### src/rtl/jackpot_pkg.sv
// -----------------------------------------------------------------------------
// jackpot_pkg
// Shared definitions for the jackpot arcade game:
//   state_e            FSM state encoding (IDLE / RUN / FLASH)
//   TICK_DIV0_DEFAULT  walk-step period at level 0 for the 125 MHz board clock
//   SYNC_STAGES        depth of the switch synchroniser (must be >= 2)
// -----------------------------------------------------------------------------
package jackpot_pkg;

   typedef enum logic [1:0] {
      ST_IDLE  = 2'd0,
      ST_RUN   = 2'd1,
      ST_FLASH = 2'd2
   } state_e;

   localparam int TICK_DIV0_DEFAULT = 62_500_000;
   localparam int SYNC_STAGES       = 2;

endpackage

### src/rtl/jackpot_tick_gen.sv
// -----------------------------------------------------------------------------
// jackpot_tick_gen
// Programmable divider: counts 0..period-1 and pulses tick on the terminal
// count.
// Ports:
//   CLOCK    in   clock
//   RESET_N  in   asynchronous active-low reset (counter -> 0)
//   clr      in   synchronous clear, restarts a full period
//   period   in   divide ratio (callers guarantee >= 2)
//   tick     out  high during the last cycle of each period
// The period is read live. The only client changes it together with a state
// change, which also asserts clr, so this behaves the same as sampling the
// period when the counter wraps.
// -----------------------------------------------------------------------------
module jackpot_tick_gen #(
   parameter int PW = 26
) (
   input  logic          CLOCK,
   input  logic          RESET_N,
   input  logic          clr,
   input  logic [PW-1:0] period,
   output logic          tick
);

   logic [PW-1:0] cnt_q;
   logic [PW-1:0] cnt_d;
   logic          last_s;

   // Terminal-count detect and next counter value.
   // Using >= lets the counter recover at once if the period ever shrinks
   // below the current count.
   always_comb begin
      last_s = (cnt_q >= (period - PW'(1)));
      cnt_d  = cnt_q;
      if (clr || last_s) begin
         cnt_d = '0;
      end else begin
         cnt_d = cnt_q + PW'(1);
      end
   end

   // Counter register.
   always_ff @(posedge CLOCK or negedge RESET_N) begin
      if (!RESET_N) begin
         cnt_q <= '0;
      end else begin
         cnt_q <= cnt_d;
      end
   end

   assign tick = last_s;

endmodule

### src/rtl/jackpot_arcade.sv
// -----------------------------------------------------------------------------
// jackpot_arcade
// A single lit LED walks across N_LEDS outputs, getting faster as the level
// rises.
//   - Flipping the switch under the lit LED up is a hit. A hit flashes the
//     LEDs, raises the level and adds to a saturating score.
//   - Flipping any other switch up (or several at once) is a miss. A miss drops
//     back to idle and resets the level to 0.
// Ports:
//   CLOCK     in   sole clock
//   RESET_N   in   asynchronous active-low reset
//   SWITCHES  in   raw slide switches, asynchronous to CLOCK
//   LEDS      out  LED drive (registered)
//   LEVEL     out  current speed level (registered)
//   SCORE     out  saturating hit count (registered)
//   HIT       out  one-cycle pulse on a hit (registered)
//   MISS      out  one-cycle pulse on a miss (registered)
// -----------------------------------------------------------------------------
module jackpot_arcade
   import jackpot_pkg::*;
#(
   parameter int N_LEDS      = 4,
   parameter int TICK_DIV0   = TICK_DIV0_DEFAULT,
   parameter int N_LEVELS    = 4,
   parameter int FLASH_STEPS = 6,
   parameter int SCORE_W     = 8
) (
   input  logic                        CLOCK,
   input  logic                        RESET_N,
   input  logic [N_LEDS-1:0]           SWITCHES,
   output logic [N_LEDS-1:0]           LEDS,
   output logic [$clog2(N_LEVELS)-1:0] LEVEL,
   output logic [SCORE_W-1:0]          SCORE,
   output logic                        HIT,
   output logic                        MISS
);

   localparam int LW = $clog2(N_LEVELS);
   localparam int PW = $clog2(TICK_DIV0 + 1);
   localparam int FW = $clog2(FLASH_STEPS + 1);

   localparam logic [N_LEDS-1:0]  LED_MSB   = {1'b1, {(N_LEDS-1){1'b0}}};
   localparam logic [N_LEDS-1:0]  LED_ALL   = {N_LEDS{1'b1}};
   localparam logic [LW-1:0]      LEVEL_MAX = LW'(N_LEVELS - 1);
   localparam logic [SCORE_W-1:0] SCORE_MAX = {SCORE_W{1'b1}};

   // Input path: stage 0 is the newest sample.
   logic [SYNC_STAGES-1:0][N_LEDS-1:0] sync_q;
   logic [SYNC_STAGES-1:0][N_LEDS-1:0] sync_d;
   logic [N_LEDS-1:0]                  prev_q;
   logic [N_LEDS-1:0]                  prev_d;
   logic [N_LEDS-1:0]                  rise_s;
   logic                               rise_any_s;
   logic                               rise_one_s;

   // Game state.
   state_e            state_q;
   state_e            state_d;
   logic [N_LEDS-1:0] leds_q;
   logic [N_LEDS-1:0] leds_d;
   logic [LW-1:0]     level_q;
   logic [LW-1:0]     level_d;
   logic [SCORE_W-1:0] score_q;
   logic [SCORE_W-1:0] score_d;
   logic              hit_q;
   logic              hit_d;
   logic              miss_q;
   logic              miss_d;
   logic [FW-1:0]     fcnt_q;
   logic [FW-1:0]     fcnt_d;

   // Tick interface.
   logic [PW-1:0] shifted_s;
   logic [PW-1:0] period_s;
   logic          tick_s;
   logic          clr_s;

   // Synchroniser shift, previous-value capture and rising-edge detect.
   always_comb begin
      sync_d     = {sync_q[SYNC_STAGES-2:0], SWITCHES};
      prev_d     = sync_q[SYNC_STAGES-1];
      rise_s     = sync_q[SYNC_STAGES-1] & ~prev_q;
      rise_any_s = (rise_s != '0);
      // Exactly one bit set: nonzero, and clearing the lowest set bit leaves 0.
      rise_one_s = rise_any_s && ((rise_s & (rise_s - N_LEDS'(1))) == '0);
   end

   // Walk period for the current level. Deep levels are clamped to 2 cycles.
   always_comb begin
      shifted_s = PW'(TICK_DIV0) >> level_q;
      if (shifted_s < PW'(2)) begin
         period_s = PW'(2);
      end else begin
         period_s = shifted_s;
      end
   end

   // Game FSM: next state plus next values of every registered output.
   always_comb begin
      state_d = state_q;
      leds_d  = leds_q;
      level_d = level_q;
      score_d = score_q;
      hit_d   = 1'b0;
      miss_d  = 1'b0;
      fcnt_d  = fcnt_q;
      case (state_q)
         ST_IDLE: begin
            leds_d = '0;
            fcnt_d = '0;
            // The starting edge only starts the game; it is not judged.
            if (rise_any_s) begin
               state_d = ST_RUN;
               leds_d  = LED_MSB;
            end else begin
               state_d = ST_IDLE;
            end
         end
         ST_RUN: begin
            // Judging uses the LEDS already on display. A simultaneous tick
            // shift is dropped because the state change restarts the walk.
            if (rise_any_s) begin
               if (rise_one_s && (rise_s == leds_q)) begin
                  hit_d   = 1'b1;
                  state_d = ST_FLASH;
                  leds_d  = LED_ALL;
                  fcnt_d  = '0;
                  if (score_q != SCORE_MAX) begin
                     score_d = score_q + SCORE_W'(1);
                  end else begin
                     score_d = score_q;
                  end
                  if (level_q != LEVEL_MAX) begin
                     level_d = level_q + LW'(1);
                  end else begin
                     level_d = level_q;
                  end
               end else begin
                  miss_d  = 1'b1;
                  state_d = ST_IDLE;
                  leds_d  = '0;
                  level_d = '0;
               end
            end else if (tick_s) begin
               if (leds_q[0]) begin
                  leds_d = LED_MSB;
               end else begin
                  leds_d = leds_q >> 1;
               end
            end else begin
               leds_d = leds_q;
            end
         end
         ST_FLASH: begin
            // Rises are deliberately ignored while flashing.
            if (tick_s) begin
               if (fcnt_q == FW'(FLASH_STEPS - 1)) begin
                  state_d = ST_RUN;
                  leds_d  = LED_MSB;
                  fcnt_d  = '0;
               end else begin
                  leds_d = ~leds_q;
                  fcnt_d = fcnt_q + FW'(1);
               end
            end else begin
               leds_d = leds_q;
            end
         end
         default: begin
            state_d = ST_IDLE;
            leds_d  = '0;
            level_d = '0;
            fcnt_d  = '0;
         end
      endcase
   end

   // Any state change restarts the divider so the first step is a full period.
   assign clr_s = (state_d != state_q);

   jackpot_tick_gen #(
      .PW(PW)
   ) u_tick (
      .CLOCK  (CLOCK),
      .RESET_N(RESET_N),
      .clr    (clr_s),
      .period (period_s),
      .tick   (tick_s)
   );

   // All state and output registers; reset forces every one to zero / IDLE.
   always_ff @(posedge CLOCK or negedge RESET_N) begin
      if (!RESET_N) begin
         sync_q  <= '0;
         prev_q  <= '0;
         state_q <= ST_IDLE;
         leds_q  <= '0;
         level_q <= '0;
         score_q <= '0;
         hit_q   <= 1'b0;
         miss_q  <= 1'b0;
         fcnt_q  <= '0;
      end else begin
         sync_q  <= sync_d;
         prev_q  <= prev_d;
         state_q <= state_d;
         leds_q  <= leds_d;
         level_q <= level_d;
         score_q <= score_d;
         hit_q   <= hit_d;
         miss_q  <= miss_d;
         fcnt_q  <= fcnt_d;
      end
   end

   assign LEDS  = leds_q;
   assign LEVEL = level_q;
   assign SCORE = score_q;
   assign HIT   = hit_q;
   assign MISS  = miss_q;

endmodule

### config.mk
export PLATFORM = ihp-sg13g2
export DESIGN_NAME = jackpot_arcade
export DESIGN_NICKNAME = d
export VERILOG_FILES = /design/src/rtl/jackpot_pkg.sv /design/src/rtl/jackpot_tick_gen.sv /design/src/rtl/jackpot_arcade.sv
export SDC_FILE = /design/constraint.sdc
export NUM_CORES = 1
export LEC_CHECK = 0
export ABC_CLOCK_PERIOD_IN_PS = 3700
export BUFFER_PORTS_ARGS = -buffer_cell sg13g2_buf_2
export CORE_MARGIN = 20
export CORE_UTILIZATION = 58
export CTS_CLUSTER_DIAMETER = 200
export DETAILED_ROUTE_END_ITERATION = 16
export PLACE_DENSITY = 0.81
export SETUP_SLACK_MARGIN = 0.3
export SYNTH_ARGS = -nofsm -noshare
export SYNTH_HDL_FRONTEND = slang
export SYNTH_SLANG_ARGS = --single-unit
### constraint.sdc
create_clock -name CLOCK -period 3.7 [get_ports CLOCK]
set_input_delay 0.37 -clock CLOCK [delete_from_list [all_inputs] [get_ports CLOCK]]
set_output_delay 0.37 -clock CLOCK [all_outputs]
set_load 0.005 [all_outputs]
==> qor.csv, run 1 <==
metric,value,unit
status,"finished, violations left",
Leak,222,nW
placer's final routability congestion estimate,0.469,
Routed WL,9010,um
IO Pins,22,
nets,408,
Yosys warnings,1,
Routed wire per std cell,22.2,um
Via Count,2619,
number of max-cap violations,0,
DIE AREA,19700,um^2
H-tree lvl count,4,
"Distinct cells, synth",34,
mean area per synthesized cell,16.6,um^2
worst reg2reg path startpoint,LEVEL[1],
clk root buf,buf_4,
Hold Path Depth,1,
CP required,3900,ps
final hold violations,0,
Final TNS setup,0,ps
Critical Path AT,2470,ps
post-place setup slack,1450,ps
vias in the first global route,2514,
CTS max path bufs,2,
Crit Reg-Reg Endpoint,u_tick.cnt_q[17],
Max transition margin,0.881,
"critical path, cell by cell",buf_1 > buf_1 > buf_1 > mux2_1 > a221oi_1 > nand3_1 > a21oi_2 > o21ai_1 > buf_1 > buf_1 > nor2_1,
"most common cell after layout, fill and taps aside",dfrbpq_1,
Area contributors post-synth,"dfrbpq_1 (49%), nor2_1 (5.3%), xnor2_1 (5.2%)",
DP Wirelength,6650,um
max-fanout violation count,1,
CP Class,reg -> reg,
total power,1.85,mW
clk sink count,59,
final antenna-violating net count,0,
failing checks,fanout limit,
hold buffers post-CTS,0,
Worst Path Max Fanout,8,
"area leader, netlist",dfrbpq_1,
Cells after Synth,353,
share of cells above drive strength 1,0.109,
RSZ-0062 raised after global routing,no,
Site Rows,25,
R2R cell count,11,
fin crit period,2270,ps
Max Clk Rate,441,MHz
Final Max Slew Viols,0,
Die Y,140,um
wire length of the first global-routing pass,14800,um
"most used cell, CP",buf_1,
Min Hold Slack,128,ps
Ant. Diodes,0,
grt total ovfl,0,
# Taps,0,
worst skew pair latency,330,ps
Worst Setup Start Kind,flop,
Pwr per Cell Area,287,nW/um^2
Worst Skew,4.49,ps
sequential area share after synthesis,0.494,
clock slew at reported path FFs,30,ps
initial DRC count,152,
Resized cells post-CTS,0,
Tcrit/Tclk final,0.613,
# Post-CTS Setup Buffers,0,
vias per inst,6.47,
first drt pass iteration count,4,
number of synthesized register bits,59,
Final setup viols,0,
PnR worst setup slack,1430,ps
CTS tree,done,
post-synth top area share,0.494,
core area,9430,um^2
largest net degree at the start of global routing,17,
synthesized area,5850,um^2
Critical-path top delay cell,dfrbpq_1,
Worst Hold End,sync_d[7],
crit path capture type,flop,
VDD IR-drop max,1660,uV
Area growth syn-to-layout,10.1,%
DRC errors left,0,
beginning of the worst hold path,SWITCHES[3],
IO buf count,21,
HP Class,in -> reg,
Tightest Pin Transition,298,ps
"commonest cells after routing, fill and taps aside","dfrbpq_1 (59), nor2_1 (43), nand2_1 (29)",
initial antenna violation count,0,
gr usage total,0.0661,
overall die width,140,um
flop2flop setup slack,1430,ps
Initial Util,0.620,
Crit path max-delay family,buffers and inverters,
WP buf/inv,5,
CP max stage delay,220,ps
CTS Buf Count,17,
syn_nets,359,
-- cells in the mapped netlist (all sizes together) --
cell type	number
inv	17
nand4	10
xnor2	21
nand3	16
or3	2
or4	3
nor2b	14
nand2	30
and3	4
nand3b	4
mux2	7
dfrbpq	59
and2	9
a22oi	7
a221oi	6
a21oi	17
nor3	5
a21o	8
nand2b	12
nor4	5
o21ai	26
buf	14
or2	1
xor2	10
and4	1
nor2	45
-- metrics by stage --
step           instances  cell area [um^2]  utilization
6_report             405              6440        0.682
5_1_grt              405              6440        0.682
4_1_cts              405              6440        0.682
3_5_place_dp         383              6020        0.638
3_3_place_gp         383              6020        0.638
2_1_floorplan        353              5850            -
-- cell type report --
type | instances | area [um^2]
fill | 457 | 3000
sequential | 59 | 2890
multi-input combinational | 263 | 2680
clock buffer | 17 | 392
timing repair buffer | 44 | 357
inverter | 17 | 92.5
clock inverter | 5 | 27.2
-- where the power goes --
group          internal (mW)  switching (mW)
Sequential             0.964          0.0532
Combinational          0.138           0.181
Clock                  0.329           0.181
Total                   1.43           0.415
-- sequential cells by signal, indices dropped and copies added, names as in the netlist --
signal / flops
u_tick.cnt_q: 26
SCORE: 8
LEDS: 4
prev_d: 4
prev_q: 4
sync_d: 4
fcnt_q: 3
LEVEL: 2
state_q: 2
HIT: 1
MISS: 1
-- layer usage --
metal | vias up | wire length, um | global-route usage | part of all wire
Metal3 | 79 | 3700 | 0.0987 | 0.41
Metal1 | 1368 | - | - | -
Metal2 | 1172 | 4930 | 0.174 | 0.55
Metal4 | 0 | 378 | 0.00143 | 0.042
Metal5 | - | 0 | 0 | 0
-- cell families after synthesis --
family | count (synthesis) | share of synthesized area
AOI/OAI and AO/OA | 64 | 0.113
xor gates and xnor gates | 31 | 0.0770
buffers and inverters | 31 | 0.0481
DFF | 59 | 0.494
muxes | 7 | 0.0217
and+or+nand+nor | 161 | 0.246
-- worst max-delay path by stage --
stage,start,endpoint,slack [ps],depth (start not counted)
floorplan,u_tick.cnt_q[0],u_tick.cnt_q[21],2220,9
global placement,LEVEL[1],u_tick.cnt_q[18],1580,12
detailed placement,LEVEL[1],u_tick.cnt_q[15],1450,12
CTS,LEVEL[1],u_tick.cnt_q[17],1440,12
global route,LEVEL[1],u_tick.cnt_q[17],1230,12
finish,LEVEL[1],u_tick.cnt_q[17],1430,11
Power figures use the tool's default switching activity.
==> run 2: changes to the inputs <==
Settings changed: ABC_AREA from default to 1, ABC_CLOCK_PERIOD_IN_PS 3700 to 2000, CORE_UTILIZATION 58 to 54, PLACE_DENSITY 0.81 to 0.8.
Clock period 3.7 ns to 2 ns, I/O delays scaled along.
==> run 2 against run 1 <==
Net effect: the run still ends with fanout limit unresolved; critical path depth is 9 higher; register-to-register slack lost 1300 ps; combinational power increased by 78%; clock-buffer cell count is the same; highest routed layer unchanged; global-route usage increased by 0.47 points; synthesized cell count is 9.1% higher; maximum frequency grew 23%; first-iteration DRC count rose by 4.6%; sequential share of layout area fell by 3.8 points; total power rose by 87%; design area rose by 9.6%; via count is 16% higher.
==> qor.csv, run 2 <==
metric,value,unit,change
CP Class,reg -> reg,,unchanged
"area leader, netlist",dfrbpq_1,,unchanged
Via Count,3038,,"was 2,619"
vias per inst,5.98,,was 6.47
placer's final routability congestion estimate,0.494,,was 0.469
crit path capture type,flop,,unchanged
sw frac,0.219,,was 0.225
Ant. Diodes,0,,unchanged
Critical-path top delay cell,dfrbpq_2,,was dfrbpq_1
top-count cell post-synth,nand2_1,,was dfrbpq_1
total internal power,2.70,mW,was 1.43 mW
"most used cell, CP",buf_1,,unchanged
Tcrit/Tclk final,0.918,,was 0.613
"commonest cells after routing, fill and taps aside","buf_1 (67), nand2_1 (61), inv_1 (55)",,"was dfrbpq_1 (59), nor2_1 (43), nand2_1 (29)"
first drt pass iteration count,4,,unchanged
Routed WL,11000,um,was 9010 um
mean area per synthesized cell,14.8,um^2,was 16.6 um^2
synthesized area,5690,um^2,was 5850 um^2
max-fanout violation count,1,,unchanged
multi-input logic area,2500,um^2,was 2680 um^2
VDD IR-drop max,5110,uV,was 1660 uV
post-place setup slack,128,ps,was 1450 ps
H-tree lvl count,4,,unchanged
DRT Metal2 WL,5790,um,was 4930 um
Final setup viols,0,,unchanged
clock slew at reported path FFs,30,ps,about the same
Worst Setup Start Kind,flop,,unchanged
HP Class,in -> async,,was in -> reg
DRC errors left,0,,unchanged
Worst Skew,5.34,ps,was 4.49 ps
vias in the first global route,2671,,"was 2,514"
overall die width,143,um,was 140 um
IO buf count,21,,unchanged
Area contributors post-synth,"dfrbpq_1 (51%), nand2_1 (8.9%), nor2_1 (7.3%)",,"was dfrbpq_1 (49%), nor2_1 (5.3%), xnor2_1 (5.2%)"
Max transition margin,0.903,,was 0.881
Metal3 wire len,4310,um,was 3700 um
Metal4 WL,939,um,was 378 um
grt total ovfl,0,,unchanged
clock network power share,0.273,,was 0.276
CP required,2210,ps,was 3900 ps
register area,2900,um^2,was 2890 um^2
"critical path, cell by cell",nand2_2 > nor3_2 > nand3_1 > buf_1 > buf_1 > buf_1 > buf_1 > buf_1 > buf_1 > buf_1 > buf_1 > buf_1 > buf_1 > buf_1 > buf_1 > buf_1 > buf_2 > o21ai_1 > nand2b_1 > nor2_1,,was buf_1 > buf_1 > buf_1 > mux2_1 > a221oi_1 > nand3_1 > a21oi_2 > o21ai_1 > buf_1 > buf_1 > nor2_1
Die Y,143,um,was 140 um
largest net degree at the start of global routing,17,,unchanged
Max Clk Rate,545,MHz,was 441 MHz
CTS tree,done,,unchanged
CTS Buf Count,17,,unchanged
IO Pins,22,,unchanged
Final Max Slew Viols,0,,unchanged
sequential area share after synthesis,0.508,,was 0.494
combinational fraction of design power,0.164,,was 0.173
DIE AREA,20400,um^2,"was 19,700 um^2"
Layout fillers,457,,unchanged
Pwr per Cell Area,490,nW/um^2,was 287 nW/um^2
initial antenna violation count,0,,unchanged
PnR worst setup slack,164,ps,was 1430 ps
gr usage total,0.0708,,was 0.0661
clk root buf,buf_4,,unchanged
CTS max path bufs,2,,unchanged
most common flop cell mapped by yosys,dfrbpq_1,,unchanged
post-synth top area share,0.508,,was 0.494
switching pwr,756,uW,was 415 uW
initial DRC count,159,,was 152
CP max stage delay,190,ps,was 220 ps
"Distinct cells, synth",28,,was 34
Final TNS setup,0,ps,unchanged
Cells after Synth,385,,was 353
Yosys warnings,1,,unchanged
number of max-cap violations,0,,unchanged
sequential power share,0.563,,was 0.551
max reg flops,26,,unchanged
Reg with most FFs,u_tick.cnt_q,,unchanged
RSZ-0062 raised after global routing,yes,,was no
status,"finished, violations left",,unchanged
share of cells above drive strength 1,0.179,,was 0.109
# Taps,0,,unchanged
wire length of the first global-routing pass,15900,um,"was 14,800 um"
final hold violations,0,,unchanged
"most common cell after layout, fill and taps aside",buf_1,,was dfrbpq_1
number of synthesized register bits,59,,unchanged
DP Wirelength,7330,um,was 6650 um
Worst Path Max Fanout,3,,was 8
Critical Path AT,2050,ps,was 2470 ps
Tightest Pin Transition,243,ps,was 298 ps
failing checks,fanout limit,,unchanged
Initial Util,0.567,,was 0.620
final antenna-violating net count,0,,unchanged
clk sink count,59,,unchanged
nets,511,,was 408
Area growth syn-to-layout,23.8,%,was 10.1%
core area,10000,um^2,was 9430 um^2
Site Rows,26,,was 25
Leak,234,nW,was 222 nW
worst skew pair latency,330,ps,about the same
Routed wire per std cell,21.7,um,was 22.2 um
syn_nets,391,,was 359
fin crit period,1840,ps,was 2270 ps
"top cells by count, synth","nand2_1 (70), dfrbpq_1 (59), nor2_1 (57)",,"was dfrbpq_1 (59), nor2_1 (43), nand2_1 (29)"
-- run 2: path summary, 6_finish.rpt --
check                                start              end  slack, ps  depth (start not counted)
max                        u_tick.cnt_q[1]  u_tick.cnt_q[7]        160                         20
min                                RESET_N          LEDS[0]        110                          1
max reg2reg                u_tick.cnt_q[1]  u_tick.cnt_q[7]        160                         20
min reg2reg                      sync_d[4]        prev_d[0]        200                          0
max in group asynchronous          RESET_N  u_tick.cnt_q[1]       1370                          3
min in group CLOCK               sync_d[4]        prev_d[0]        200                          0
-- run 2: logic make-up (layout without fill, tap and decap cells) --
family,count (synthesis),after routing,synth area share
xor+xnor,26,26,0.0663
buf+inv,59,182,0.0634
flops,59,59,0.508
simple gates,193,193,0.279
compound gates,48,48,0.0841
-- run 2: power groups by stage --
stage          registers [mW]  logic [mW]  clock network (mW)
3_3_place_gp             1.94       0.475                   0
6_report                 1.94       0.568               0.944
3_5_place_dp             1.95       0.486                   0
5_1_grt                  1.96       0.629                1.01
4_1_cts                  1.94       0.521               0.966
2_1_floorplan            1.92       0.343                   0
-- run 2: layout make-up --
type                       instances  area share
timing repair buffer             105       0.130
multi-input combinational        267       0.355
sequential                        59       0.411
inverter                          55      0.0443
clock buffer                      17      0.0556
clock inverter                     5     0.00386
-- run 2: repair_timing --
item / CTS / global route
setup endpoints to repair: 27 / 34
pin swaps: 9 / 20
hold buffers: 4 / 0
gates resized for setup: 8 / 28
setup buffers: 23 / 32
hold endpoints to repair: 4 / 0
-- run 2: metrics by stage --
stage | power, mW | area (um^2) | hold slack (ps) | utilization | cells
global route | 3.60 | 7050 | 83.7 | 0.702 | 508
CTS | 3.42 | 6710 | 91.4 | 0.668 | 476
floorplan | 2.26 | 5690 | 184 | - | 385
detailed placement | 2.44 | 6030 | 188 | 0.601 | 427
finish | 3.46 | 7050 | 109 | 0.702 | 508
global placement | 2.42 | 6030 | 184 | 0.601 | 427
-- run 2: critical path, delay by kind of cell (launching register included) --
| kind | cells | cell delay (ps) |
|---|---|---|
| simple gates | 5 | 450 |
| compound gates | 1 | 110 |
| flops | 1 | 190 |
| buf+inv | 14 | 970 |
-- run 2: routing by layer --
metal	share of wire	global-route usage
Metal2	0.52	0.193
Metal3	0.39	0.101
Metal4	0.085	0
Metal5	0	0
